===== config.mk =====
export PLATFORM = asap7
export DESIGN_NAME = adc_sample_sequencer
export DESIGN_NICKNAME = d
export VERILOG_FILES = /design/src/rtl/adc_sample_sequencer.sv
export SDC_FILE = /design/constraint.sdc
export NUM_CORES = 1
export LEC_CHECK = 0
export BUFFER_PORTS_ARGS = -buffer_cell BUFx2_ASAP7_75t_R
export CAP_MARGIN = 20
export CORE_MARGIN = 1
export CORE_UTILIZATION = 52
export CORNER = TC
export DETAILED_ROUTE_END_ITERATION = 6
export GPL_TIMING_DRIVEN = 0
export HOLD_SLACK_MARGIN = 2.0
export PLACE_DENSITY = 0.69
export SYNTH_ARGS = -nofsm -noshare
export SYNTH_HDL_FRONTEND = slang
export SYNTH_SLANG_ARGS = --single-unit

===== constraint.sdc =====
# times in ps, capacitances in fF
create_clock -name clk -period 350 [get_ports clk]
set_input_delay 70 -clock clk [delete_from_list [all_inputs] [get_ports clk]]
set_output_delay 70 -clock clk [all_outputs]
set_load 1 [all_outputs]

===== src/rtl/adc_sample_sequencer.sv =====
// Paced single-channel ADC command initiator: one conversion per sample tick, response capture
// into a first-word fall-through sample FIFO, and sticky overrun/channel/timeout flags.
module adc_sample_sequencer #(
   parameter int CLK_DIV    = 1250,
   parameter int CHANNEL    = 0,
   parameter int DATA_W     = 12,
   parameter int FIFO_DEPTH = 8,
   parameter int TIMEOUT    = 64
) (
   input  logic              clk,
   input  logic              rst_i,
   input  logic              enable_i,
   output logic              command_valid,
   output logic [4:0]        command_channel,
   output logic              command_startofpacket,
   output logic              command_endofpacket,
   input  logic              command_ready,
   input  logic              response_valid,
   input  logic [4:0]        response_channel,
   input  logic [DATA_W-1:0] response_data,
   output logic [DATA_W-1:0] sample_data_o,
   output logic              sample_valid_o,
   input  logic              sample_ready_i,
   output logic              overrun_o,
   output logic              chan_err_o,
   output logic              timeout_o,
   input  logic              clear_i,
   output logic [1:0]        state_o
);

   localparam int CNT_W  = (CLK_DIV > 1) ? $clog2(CLK_DIV) : 1;
   localparam int TMR_W  = (TIMEOUT > 1) ? $clog2(TIMEOUT) : 1;
   localparam int PTR_W  = (FIFO_DEPTH > 1) ? $clog2(FIFO_DEPTH) : 1;
   localparam int FCNT_W = PTR_W + 1;

   localparam logic [CNT_W-1:0]  TICK_RELOAD = CNT_W'(CLK_DIV - 1);
   localparam logic [TMR_W-1:0]  TMR_LAST    = TMR_W'(TIMEOUT - 1);
   localparam logic [FCNT_W-1:0] FIFO_FULL   = FCNT_W'(FIFO_DEPTH);
   localparam logic [4:0]        CHAN        = 5'(CHANNEL);

   typedef enum logic [1:0] {
      ST_IDLE  = 2'd0,
      ST_ISSUE = 2'd1,
      ST_WAIT  = 2'd2
   } state_t;

   state_t            state_q, state_d;
   logic [CNT_W-1:0]  tick_cnt_q, tick_cnt_d;
   logic [TMR_W-1:0]  timer_q, timer_d;
   logic [PTR_W-1:0]  wr_ptr_q, wr_ptr_d;
   logic [PTR_W-1:0]  rd_ptr_q, rd_ptr_d;
   logic [FCNT_W-1:0] fifo_cnt_q, fifo_cnt_d;
   logic [DATA_W-1:0] mem_q [FIFO_DEPTH];
   logic              overrun_q, overrun_d;
   logic              chan_err_q, chan_err_d;
   logic              timeout_q, timeout_d;

   logic tick;
   logic tick_drop;
   logic push;
   logic push_ok;
   logic push_drop;
   logic pop;
   logic chan_ev;
   logic timeout_ev;

   // Sample-rate divider: counts down while enabled, parked at the reload value when disabled.
   always_comb begin
      tick       = enable_i && (tick_cnt_q == '0);
      tick_cnt_d = tick_cnt_q - CNT_W'(1);
      if (!enable_i || tick) begin
         tick_cnt_d = TICK_RELOAD;
      end
   end

   // Handshakes: a command transfers on a cycle where command_valid && command_ready; the
   // command fields stay stable until then. A response is a single-cycle strobe with no
   // backpressure. A sample transfers on a cycle where sample_valid_o && sample_ready_i.
   always_comb begin
      state_d    = state_q;
      timer_d    = timer_q;
      tick_drop  = 1'b0;
      push       = 1'b0;
      chan_ev    = 1'b0;
      timeout_ev = 1'b0;
      case (state_q)
         ST_IDLE: begin
            if (tick) begin
               state_d = ST_ISSUE;
            end
         end
         ST_ISSUE: begin
            tick_drop = tick;
            if (command_ready) begin
               state_d = ST_WAIT;
               timer_d = '0;
            end
         end
         ST_WAIT: begin
            tick_drop = tick;
            timer_d   = timer_q + TMR_W'(1);
            if (response_valid && (response_channel == CHAN)) begin
               push    = 1'b1;
               state_d = ST_IDLE;
            end else begin
               chan_ev = response_valid;
               if (timer_q == TMR_LAST) begin
                  timeout_ev = 1'b1;
                  state_d    = ST_IDLE;
               end
            end
         end
         default: begin
            state_d = ST_IDLE;
         end
      endcase
   end

   // A pop in the same cycle frees the slot, so a push onto a full FIFO still lands.
   always_comb begin
      pop        = sample_valid_o && sample_ready_i;
      push_ok    = push && ((fifo_cnt_q != FIFO_FULL) || pop);
      push_drop  = push && !push_ok;
      wr_ptr_d   = wr_ptr_q;
      rd_ptr_d   = rd_ptr_q;
      fifo_cnt_d = fifo_cnt_q;
      if (push_ok) begin
         wr_ptr_d = wr_ptr_q + PTR_W'(1);
      end
      if (pop) begin
         rd_ptr_d = rd_ptr_q + PTR_W'(1);
      end
      case ({push_ok, pop})
         2'b10:   fifo_cnt_d = fifo_cnt_q + FCNT_W'(1);
         2'b01:   fifo_cnt_d = fifo_cnt_q - FCNT_W'(1);
         default: fifo_cnt_d = fifo_cnt_q;
      endcase
   end

   // Sticky flags: a new event in the clearing cycle keeps the flag set.
   always_comb begin
      overrun_d  = (overrun_q & ~clear_i) | tick_drop | push_drop;
      chan_err_d = (chan_err_q & ~clear_i) | chan_ev;
      timeout_d  = (timeout_q & ~clear_i) | timeout_ev;
   end

   always_ff @(posedge clk) begin
      if (rst_i) begin
         state_q    <= ST_IDLE;
         tick_cnt_q <= TICK_RELOAD;
         timer_q    <= '0;
         wr_ptr_q   <= '0;
         rd_ptr_q   <= '0;
         fifo_cnt_q <= '0;
         overrun_q  <= 1'b0;
         chan_err_q <= 1'b0;
         timeout_q  <= 1'b0;
      end else begin
         state_q    <= state_d;
         tick_cnt_q <= tick_cnt_d;
         timer_q    <= timer_d;
         wr_ptr_q   <= wr_ptr_d;
         rd_ptr_q   <= rd_ptr_d;
         fifo_cnt_q <= fifo_cnt_d;
         overrun_q  <= overrun_d;
         chan_err_q <= chan_err_d;
         timeout_q  <= timeout_d;
      end
   end

   // Storage needs no reset: the occupancy count alone decides what is visible.
   always_ff @(posedge clk) begin
      if (push_ok && !rst_i) begin
         mem_q[wr_ptr_q] <= response_data;
      end
   end

   assign command_valid         = (state_q == ST_ISSUE);
   assign command_channel       = command_valid ? CHAN : 5'd0;
   assign command_startofpacket = command_valid;
   assign command_endofpacket   = command_valid;
   assign sample_valid_o        = (fifo_cnt_q != '0);
   assign sample_data_o         = sample_valid_o ? mem_q[rd_ptr_q] : '0;
   assign overrun_o             = overrun_q;
   assign chan_err_o            = chan_err_q;
   assign timeout_o             = timeout_q;
   assign state_o               = state_q;

endmodule


==> results.yml, run 1 <==
outcome:
  status: "finished, violations left"
  violations: "negative setup slack"
finish:
  layout-drive-gt1-share_pct: 35.8
  fin_nets: 816
  nFillCells: 910
  fin_cells: 898
  multi_input_area_um2: 45.4
  n_antenna_cell: 0
  regArea_um2: 38.2
  area_growth_pct: 14.0
floorplanning:
  row_count: 49
  start_util_pct: 52.7
  core-area_um2: 176
  fp.dieW_um: 15.3
  die_y_um: 15.3
  die_area_um2: 235
  io_pins: 50
critical_path:
  crit_top_cell: "BUFx6f"
  cp_max_fo: 10
  critPathLaunchType: "flop"
  critPathCapture: "sample_data_o[2]"
  cpPeakStageDelay_ps: 52
  rrSetupSlack_ps: 31
  criticalPathCategory: "reg2out"
  crit_path_end_kind: "primary output"
  crit_slowest_cell: "DFFHQNx1"
  path_cells: "BUFx6f -> BUFx12f -> BUFx6f -> OA211x2 -> OR3x1 -> AND3x1 -> BUFx2"
  required_ps: 280
  reg2reg_from: "fifo_cnt_q[0]"
  arrival_ps: 315
  worstReg2RegEnd: "mem_q[4][8]"
  r2r_cells: 9
cts:
  clockRootBuffer: "BUFx4"
  clockBufferDepth: 2
  cts_tree: "done"
  cts_sinks: 131
  clk_latency_ps: 84
  holdBufCountCts: 0
  cts_buffers: 17
  cts_htree_levels: 4
  cts.clk_slew.worst_paths_ps: 14
power_and_ir_drop:
  p_seq_share_pct: 37.2
  p_clk_share_pct: 34.8
  p_comb_share_pct: 28.0
  p_int_mw: 0.913
  peakVddDrop_v: 0.00452
  powerDensity_mw_per_mm2: 12000
  power.switching_mw: 0.350
  p_sw_share_pct: 27.7
  p_leak_nw: 115
logic_synthesis:
  synth_xor_area_share_pct: 1.92
  yosysSeqAreaShare_pct: 41.3
  synth-simple-area-share_pct: 25.2
  synthCells: 719
  yosysTopAreaCellShare_pct: 41.3
  synth_seq_cells: 131
  synth-adder-area-share_pct: 0.220
  synth_compound_area_share_pct: 21.7
  synth.cell_area_um2: 92.6
  postSynthAreaPerCell_um2: 0.129
  synth.largest_area_cell: "DFFHQNx1"
  ys_warn_count: 1
  synth_area_leaders: "DFFHQNx1 (41%), NAND2x1 (11%), OA21x2 (7.8%)"
  synth_comb_area_leader: "simple AND/OR/NAND/NOR gates"
  yosysUniqueCellTypes: 35
timing:
  finalCriticalPeriod_ps: 385
  worstMarginPinSlew_ps: 74.0
  fin_crit_sh_pct: 110
  finClkSkew_ps: 5.18
  final_max_slew_viol_count: 0
  finalHoldViolCount: 0
  relSlewSlack_pct: 76.9
  setup-violations-final: 12
  layout_setup_ws_ps: -34.7
  max_freq_mhz: 2600
  fin_tns_setup_ps: -368
  rsz0062_at_grt: "true"
drt:
  drc: 0
  viasPerCell: 6.97
  vias: 6261
  dr.first_iter.drc_count: 130
  wirelength_um: 1810
  drt-pass1-iter-count: 4
  antenna_left: 0
  wl_per_cell_um: 2.02
grt:
  grt_max_degree: 17
  grt.total_usage_pct: 9.79
  overflow: 0
  first_global_vias: 6064
  grt_pass1_wl_um: 2890
place:
  place_inst: 865
  pre_cts_ws_ps: -20.9
  place_hpwl_um: 1350
  io_buffers: 44
  place_congestion: 0.594
run:
  drv_cap: 0
min_path:
  hold_path_class: "in2reg"
per-layer routing:
layer / wire length (µm) / vias to the layer above / GRT usage (%)
M3: 918 / 281 / 20.5
M6: 0 / 2 / 0
M2: 697 / 3401 / 21.0
M4: 149 / 42 / 3.37
M7: 4 / - / 0.198
M5: 41 / 2 / 2.48
M1: - / 2533 / -
final cells by class:
cell class	count	area share, %
multi-input combinational	456	43.0
sequential	131	36.2
buffer	55	6.50
clock buffer	26	4.47
timing repair buffer	49	3.59
inverter	76	3.20
tap	98	2.71
tie	5	0.207
clock inverter	2	0.138
placed cells by master (no fill, tap or decap), types with 4 or more instances in the layout:
master / count
AND2x2: 15
AND3x1: 23
AND4x1: 4
AO21x1: 44
AOI21x1: 20
BUFx10: 20
BUFx12f: 9
BUFx2: 60
BUFx3: 19
BUFx4f: 9
BUFx6f: 12
DFFHQNx1: 130
INVx1: 72
INVx2: 4
NAND2x1: 119
NOR2x1: 32
OA211x2: 48
OA21x2: 71
OR3x1: 35
OR4x1: 8
OR5x1: 6
TIELOx1: 5
XNOR2x2: 8
flip-flops by register name, summed over array words and instances (netlist names), named ones only:
register / cells
fifo_cnt_q: 4
timer_q: 6
rd_ptr_q: 3
timeout_o: 1
overrun_o: 1
mem_q: 96
chan_err_o: 1
state_o: 2
wr_ptr_q: 3
tick_cnt_q: 11
worst min path at each step:
stage,from,to,slack (ps),cells past startpoint
2_1_floorplan,mem_q[5][0],mem_q[5][0],64,2
3_3_place_gp,mem_q[5][1],mem_q[5][1],65,2
3_5_place_dp,mem_q[7][5],mem_q[7][5],65,2
4_1_cts,enable_i,tick_cnt_q[9],6,2
5_1_grt,enable_i,tick_cnt_q[9],3,2
6_report,enable_i,tick_cnt_q[9],7,2
timing repair:
action | CTS | global route
resized for setup | 44 | 5
setup buffers | 4 | 0
pin swaps | 7 | 2
cloned | 1 | 0
setup endpoints to repair | 13 | 13
critical path: cells and delay by family, from the launching register on:
kind / cells / cell delay, ps
AOI/OAI and AO/OA: 1 / 32
buffers and inverters: 4 / 92
DFF: 1 / 52
and+or+nand+nor: 2 / 51
cells in the mapped netlist (all sizes together):
cell type / n
NOR3: 3
OR2: 2
OR5: 6
OAI21: 3
NOR2: 32
AND4: 4
OR4: 8
AOI211: 1
OR3: 35
AOI21: 20
NAND3: 1
NAND2: 119
TIELO: 1
AND5: 4
XNOR2: 9
DFFHQN: 131
FA: 1
OA21: 71
AND3: 23
AO32: 3
OA211: 48
AOI221: 1
XOR2: 2
INV: 76
BUF: 55
AND2: 16
AO21: 44
power by group through the flow:
stage	Sequential, mW	Combinational [mW]	Clock, mW
2_1_floorplan	0.483	0.202	0
3_3_place_gp	0.484	0.291	0
3_5_place_dp	0.485	0.294	0
4_1_cts	0.470	0.348	0.443
5_1_grt	0.470	0.369	0.458
6_report	0.470	0.354	0.439
cells by family (layout without fill, tap and decap cells):
| group | after synthesis | count (layout) |
|---|---|---|
| AOI/OAI and AO/OA | 191 | 191 |
| xor gates and xnor gates | 11 | 11 |
| adders and majority gates | 1 | 1 |
| buffers and inverters | 131 | 208 |
| DFF | 131 | 131 |
| other | 1 | 5 |
| and+or+nand+nor | 253 | 253 |
through the flow:
step / power [mW] / hold slack [ps] / area, µm² / utilization [%]
finish: 1.26 / 7.23 / 106 / 60.1
global route: 1.30 / 2.93 / 106 / 60.1
CTS: 1.26 / 5.82 / 106 / 60.0
detailed placement: 0.779 / 65.2 / 98.8 / 56.2
global placement: 0.776 / 65.3 / 98.8 / 56.2
floorplan: 0.685 / 63.8 / 92.8 / -
(Power assumes the default switching activity.)
==> run 2: changes to the inputs <==
--- a/config.mk
+++ b/config.mk
@@ -7,13 +7,15 @@
 export LEC_CHECK = 0
 export BUFFER_PORTS_ARGS = -buffer_cell BUFx2_ASAP7_75t_R
 export CAP_MARGIN = 20
+export CELL_PAD_IN_SITES_DETAIL_PLACEMENT = 1
+export CELL_PAD_IN_SITES_GLOBAL_PLACEMENT = 1
 export CORE_MARGIN = 1
-export CORE_UTILIZATION = 52
+export CORE_UTILIZATION = 48
 export CORNER = TC
 export DETAILED_ROUTE_END_ITERATION = 6
 export GPL_TIMING_DRIVEN = 0
 export HOLD_SLACK_MARGIN = 2.0
-export PLACE_DENSITY = 0.69
+export PLACE_DENSITY = 0.78
 export SYNTH_ARGS = -nofsm -noshare
 export SYNTH_HDL_FRONTEND = slang
 export SYNTH_SLANG_ARGS = --single-unit
==> run 2 against run 1 <==
- via count rose by 1.8%
- combinational power rose by 9.9%
- highest routed layer is now M5
- cell area rose by 0.97%
- worst hold slack improved by 0.38 ps
- sequential power barely moved
- largest power group unchanged
- largest cell class unchanged
- fmax fell by 0.83%
- the run still ends with negative setup slack unresolved
- final cell count rose by 0.89%
- utilization fell by 4.1 points
==> results.yml, run 2 (same netlist as run 1, synthesis figures left out) <==
outcome:
  status: "finished, violations left"
  violations: "negative setup slack"
cts:
  cts_buffers: 17
  cts_tree: "done"
  clockBufferDepth: 2
  holdBufCountCts: 0
  clockRootBuffer: "BUFx4"
  cts_htree_levels: 4
  cts.clk_slew.worst_paths_ps: 14
  clk_latency_ps: 83
  cts_sinks: 131
critical_path:
  cp_max_fo: 8
  crit_path_end_kind: "primary output"
  criticalPathCategory: "reg2out"
  required_ps: 280
  critPathLaunchType: "flop"
  arrival_ps: 318
drt:
  viasPerCell: 7.03
  vias: 6371
  wirelength_um: 1980
  drc: 0
  antenna_left: 0
  dr.first_iter.drc_count: 124
  drt-pass1-iter-count: 4
  wl_per_cell_um: 2.19
finish:
  largest_reg_flops: 96
  reg.largest.list: "mem_q (96), tick_cnt_q (11), timer_q (6)"
  fin_nets: 820
  final_cell_mix: "DFFHQNx1 (130), NAND2x1 (119), INVx1 (72)"
  layout-drive-gt1-share_pct: 36.1
  area_growth_pct: 15.1
  regMostFlops: "mem_q"
  mostFrequentLayoutCell: "DFFHQNx1"
  nFillCells: 1345
  n_antenna_cell: 0
  stdcell_area_um2: 107
min_path:
  hold_path_class: "in2reg"
timing:
  setup-violations-final: 12
  relSlewSlack_pct: 76.5
  worstMarginPinSlew_ps: 75.1
  rsz0062_at_grt: "true"
  final_max_slew_viol_count: 0
  finalCriticalPeriod_ps: 388
  holdWs_ps: 7.61
  fin_tns_setup_ps: -410
  layout_setup_ws_ps: -37.9
  finClkSkew_ps: 5.03
  finalHoldViolCount: 0
  max_freq_mhz: 2580
  fin_crit_sh_pct: 111
grt:
  grt.total_usage_pct: 9.88
  overflow: 0
  grt_max_degree: 17
  grt_pass1_wl_um: 3100
  first_global_vias: 6301
place:
  place_congestion: 0.572
  io_buffers: 44
  pre_cts_ws_ps: -18.5
  place_hpwl_um: 1450
  place_area_um2: 99.0
floorplanning:
  die_area_um2: 252
  start_util_pct: 48.6
  row_count: 51
  fp.dieW_um: 15.9
  io_pins: 50
  die_y_um: 15.9
  core-area_um2: 190
power_and_ir_drop:
  peakVddDrop_v: 0.00382
  finalPower_mw: 1.28
  powerDensity_mw_per_mm2: 12100
  p_leak_nw: 118
run:
  drv_cap: 0
==> run 2: cell count changes in the layout (fill, tap and decap cells not counted), sizes merged <==
cell / delta
BUF: +3
INV: +1
==> run 2: critical path: stages, from the launching register on <==
cell and delay [ps]:
DFFHQNx1 52, BUFx6f 29, BUFx12f 24, BUFx12f 19
OA211x2 32, OR3x1 31, AND3x1 22, BUFx3 21
==> run 2: area by class of cell <==
cell class / count / area, µm² / share of cell area [%]
inverters: 76 / 3.38 / 3.17
flip-flops and latches: 131 / 38.2 / 35.8
well taps: 102 / 2.97 / 2.79
repair buffers: 53 / 4.62 / 4.34
clock buffers: 25 / 4.43 / 4.16
clock inverters: 3 / 0.219 / 0.205
plain buffers: 55 / 7.16 / 6.71
tie cells: 5 / 0.219 / 0.205
multi-input cells: 456 / 45.4 / 42.6
==> run 2: path summary, 6_finish.rpt <==
kind	from	end	slack [ps]	cells after the start
worst max register to register	fifo_cnt_q[0]	mem_q[4][9]	28	9
worst min-delay path	enable_i	tick_cnt_q[9]	8	2
worst min register to register	mem_q[7][3]	mem_q[7][3]	66	2
worst max-delay path	flop	sample_data_o[2]	-38	7
==> run 2: through the flow <==
stage	std cells	util (%)
4_1_cts	906	55.9
2_1_floorplan	723	-
5_1_grt	906	56.0
3_3_place_gp	869	52.0
6_report	906	56.0
3_5_place_dp	869	52.0
==> run 2: layer usage <==
metal  up-vias  share of wire (%)  routed length, µm  global-route usage [%]
M1        2540                  -                  -                       -
M2        3579                 39                775                    20.9
M3         211                 53               1060                    21.7
M4          41                5.9                118                    3.01
M5           0                1.8                 35                    2.19
M6           0                  0                  0                       0
M7           -                  0                  0                       0
==> run 2: where the power goes <==
group	internal [mW]	switching (mW)	total [mW]	leakage, nW
Clock	0.255	0.172	0.426	6.63
Combinational	0.202	0.186	0.389	83.2
Sequential	0.462	0.00809	0.470	28.0
Total	0.919	0.366	1.28	118
==> run 2: what timing repair did <==
action,4_1_cts,5_1_grt
setup buffers,3,0
endpoints found under the hold margin,0,0
gates resized for setup,55,7
cloned,6,0
setup endpoints to repair,13,13
pin swaps,3,6
==> run 3: changes to the inputs <==
--- a/config.mk
+++ b/config.mk
@@ -10,12 +10,12 @@
 export CELL_PAD_IN_SITES_DETAIL_PLACEMENT = 1
 export CELL_PAD_IN_SITES_GLOBAL_PLACEMENT = 1
 export CORE_MARGIN = 1
-export CORE_UTILIZATION = 48
+export CORE_UTILIZATION = 40
 export CORNER = TC
 export DETAILED_ROUTE_END_ITERATION = 6
 export GPL_TIMING_DRIVEN = 0
 export HOLD_SLACK_MARGIN = 2.0
-export PLACE_DENSITY = 0.78
+export PLACE_DENSITY = 0.67
 export SYNTH_ARGS = -nofsm -noshare
 export SYNTH_HDL_FRONTEND = slang
 export SYNTH_SLANG_ARGS = --single-unit
==> run 3 against run 2 <==
- cell area about the same
- the flow still finishes with violations (negative setup slack)
- sequential cell count unchanged
- clock-buffer cell count down 2
==> results.yml, run 3 (same netlist as run 1, synthesis figures left out) <==
grt:
  grt_pass1_wl_um: 3180
  first_global_vias: 6393
  grt.total_usage_pct: 8.36
  grt_max_degree: 17
  overflow: 0
run:
  drv_cap: 0
floorplanning:
  start_util_pct: 40.4
  io_pins: 50
  row_count: 56
  die_area_um2: 296
  fp.dieW_um: 17.2
  core-area_um2: 229
  die_y_um: 17.2
finish:
  fin_util_pct: 46.5
  fin_cells: 914
  layout-drive-gt1-share_pct: 36.0
  regMostFlops: "mem_q"
  mostFrequentLayoutCell: "DFFHQNx1"
  reg.largest.list: "mem_q (96), tick_cnt_q (11), timer_q (6)"
  largest_reg_flops: 96
  final_cell_mix: "DFFHQNx1 (130), NAND2x1 (119), INVx1 (72)"
  fin_nets: 815
  area_growth_pct: 15.2
  nFillCells: 1471
  n_antenna_cell: 0
power_and_ir_drop:
  peakVddDrop_v: 0.00434
  powerDensity_mw_per_mm2: 12300
  finalPower_mw: 1.32
  p_leak_nw: 116
cts:
  cts.clk_slew.worst_paths_ps: 16
  clockRootBuffer: "BUFx4"
  cts_buffers: 17
  clockBufferDepth: 2
  cts_sinks: 131
  cts_htree_levels: 4
  clk_latency_ps: 85
  cts_tree: "done"
  holdBufCountCts: 0
critical_path:
  crit_path_end_kind: "primary output"
  crit_slowest_cell: "DFFHQNx1"
  required_ps: 280
  crit_family: "buffers and inverters"
  critPathLaunchType: "flop"
  cpPeakStageDelay_ps: 54
  arrival_ps: 318
  cp_max_fo: 10
  crit_top_cell: "BUFx12f"
  criticalPathCategory: "reg2out"
  path_cells: "BUFx6f -> BUFx12f -> BUFx12f -> OA211x2 -> OR3x1 -> AND3x1 -> BUFx3"
  crit_buf_inv: 4
timing:
  max_freq_mhz: 2580
  worstMarginPinSlew_ps: 76.3
  relSlewSlack_pct: 76.1
  layout_setup_ws_ps: -38.2
  rsz0062_at_grt: "true"
  final_max_slew_viol_count: 0
  finalCriticalPeriod_ps: 388
  setup-violations-final: 12
  fin_crit_sh_pct: 111
  finalHoldViolCount: 0
  finClkSkew_ps: 6.44
drt:
  wl_per_cell_um: 2.20
  viasPerCell: 6.90
  antenna_left: 0
  wirelength_um: 2010
  dr.first_iter.drc_count: 92
  drc: 0
  drt-pass1-iter-count: 4
  vias: 6309
place:
  io_buffers: 44
  pre_cts_ws_ps: -19.2
  place_inst: 879
  place_congestion: 0.547
  place_hpwl_um: 1520
outcome:
  violations: "negative setup slack"
  status: "finished, violations left"
min_path:
  hold_path_class: "in2reg"
run 3: cell count changes in the layout (fill, tap and decap cells not counted), sizes merged:
cell / delta
BUF: -7
INV: +5
run 3: area by class of cell:
| class | count | area (µm²) | area share [%] |
|---|---|---|---|
| Tap cell | 112 | 3.27 | 3.06 |
| Timing Repair Buffer | 48 | 3.70 | 3.47 |
| Clock inverter | 8 | 0.714 | 0.670 |
| Sequential cell | 131 | 38.2 | 35.8 |
| Multi-Input combinational cell | 456 | 45.4 | 42.6 |
| Clock buffer | 23 | 4.83 | 4.53 |
| Buffer | 55 | 6.91 | 6.48 |
| Tie cell | 5 | 0.219 | 0.205 |
| Inverter | 76 | 3.38 | 3.17 |
run 3: where the power goes:
part | internal (mW) | switching, mW
logic | 0.180 | 0.177
registers | 0.461 | 0.00804
clock network | 0.299 | 0.191
run 3: what timing repair did:
item                       in CTS  in global routing
pin swaps                       2                  3
cloned                          1                  0
resized for setup              48                  4
setup buffers                   3                  0
setup endpoints to repair      13                 13
run 3: worst reg2reg max path, stage by stage (launching register included):
cell	delay, ps
DFFHQNx1	53
BUFx3	27
AND3x1	24
AND2x2	26
BUFx2	31
OR5x1	58
BUFx6f	27
BUFx12f	22
NAND2x1	19
OA21x2	23
run 3: layer usage:
layer / routed length [µm] / vias to the layer above / track usage (%) / share of wire, %
M6: 0 / 0 / 0 / 0
M7: 0 / - / 0 / 0
M3: 1050 / 196 / 18.2 / 52
M4: 108 / 36 / 2.44 / 5.4
M2: 817 / 3544 / 17.9 / 41
M1: - / 2533 / - / -
M5: 29 / 0 / 1.87 / 1.4
run 3: stage by stage:
| step | TNS, ps | instance area, µm² | hold slack, ps |
|---|---|---|---|
| after floorplan | 0 | 92.8 | 63.8 |
| after global placement | -21.4 | 99.2 | 65.3 |
| after detailed placement | -30.7 | 99.2 | 65.1 |
| after CTS | -428 | 107 | 4.41 |
| after global routing | -550 | 107 | 2.00 |
| final | -422 | 107 | 5.07 |
run 3: final timing paths:
| check | start | endpoint | slack [ps] | depth (start not counted) |
|---|---|---|---|---|
| hold reg to reg | mem_q[5][2] | mem_q[5][2] | 65 | 2 |
| setup / recovery | flop | sample_data_o[2] | -38 | 7 |
| setup reg to reg | fifo_cnt_q[0] | mem_q[4][8] | 27 | 9 |
| hold / removal | enable_i | tick_cnt_q[9] | 5 | 2 |
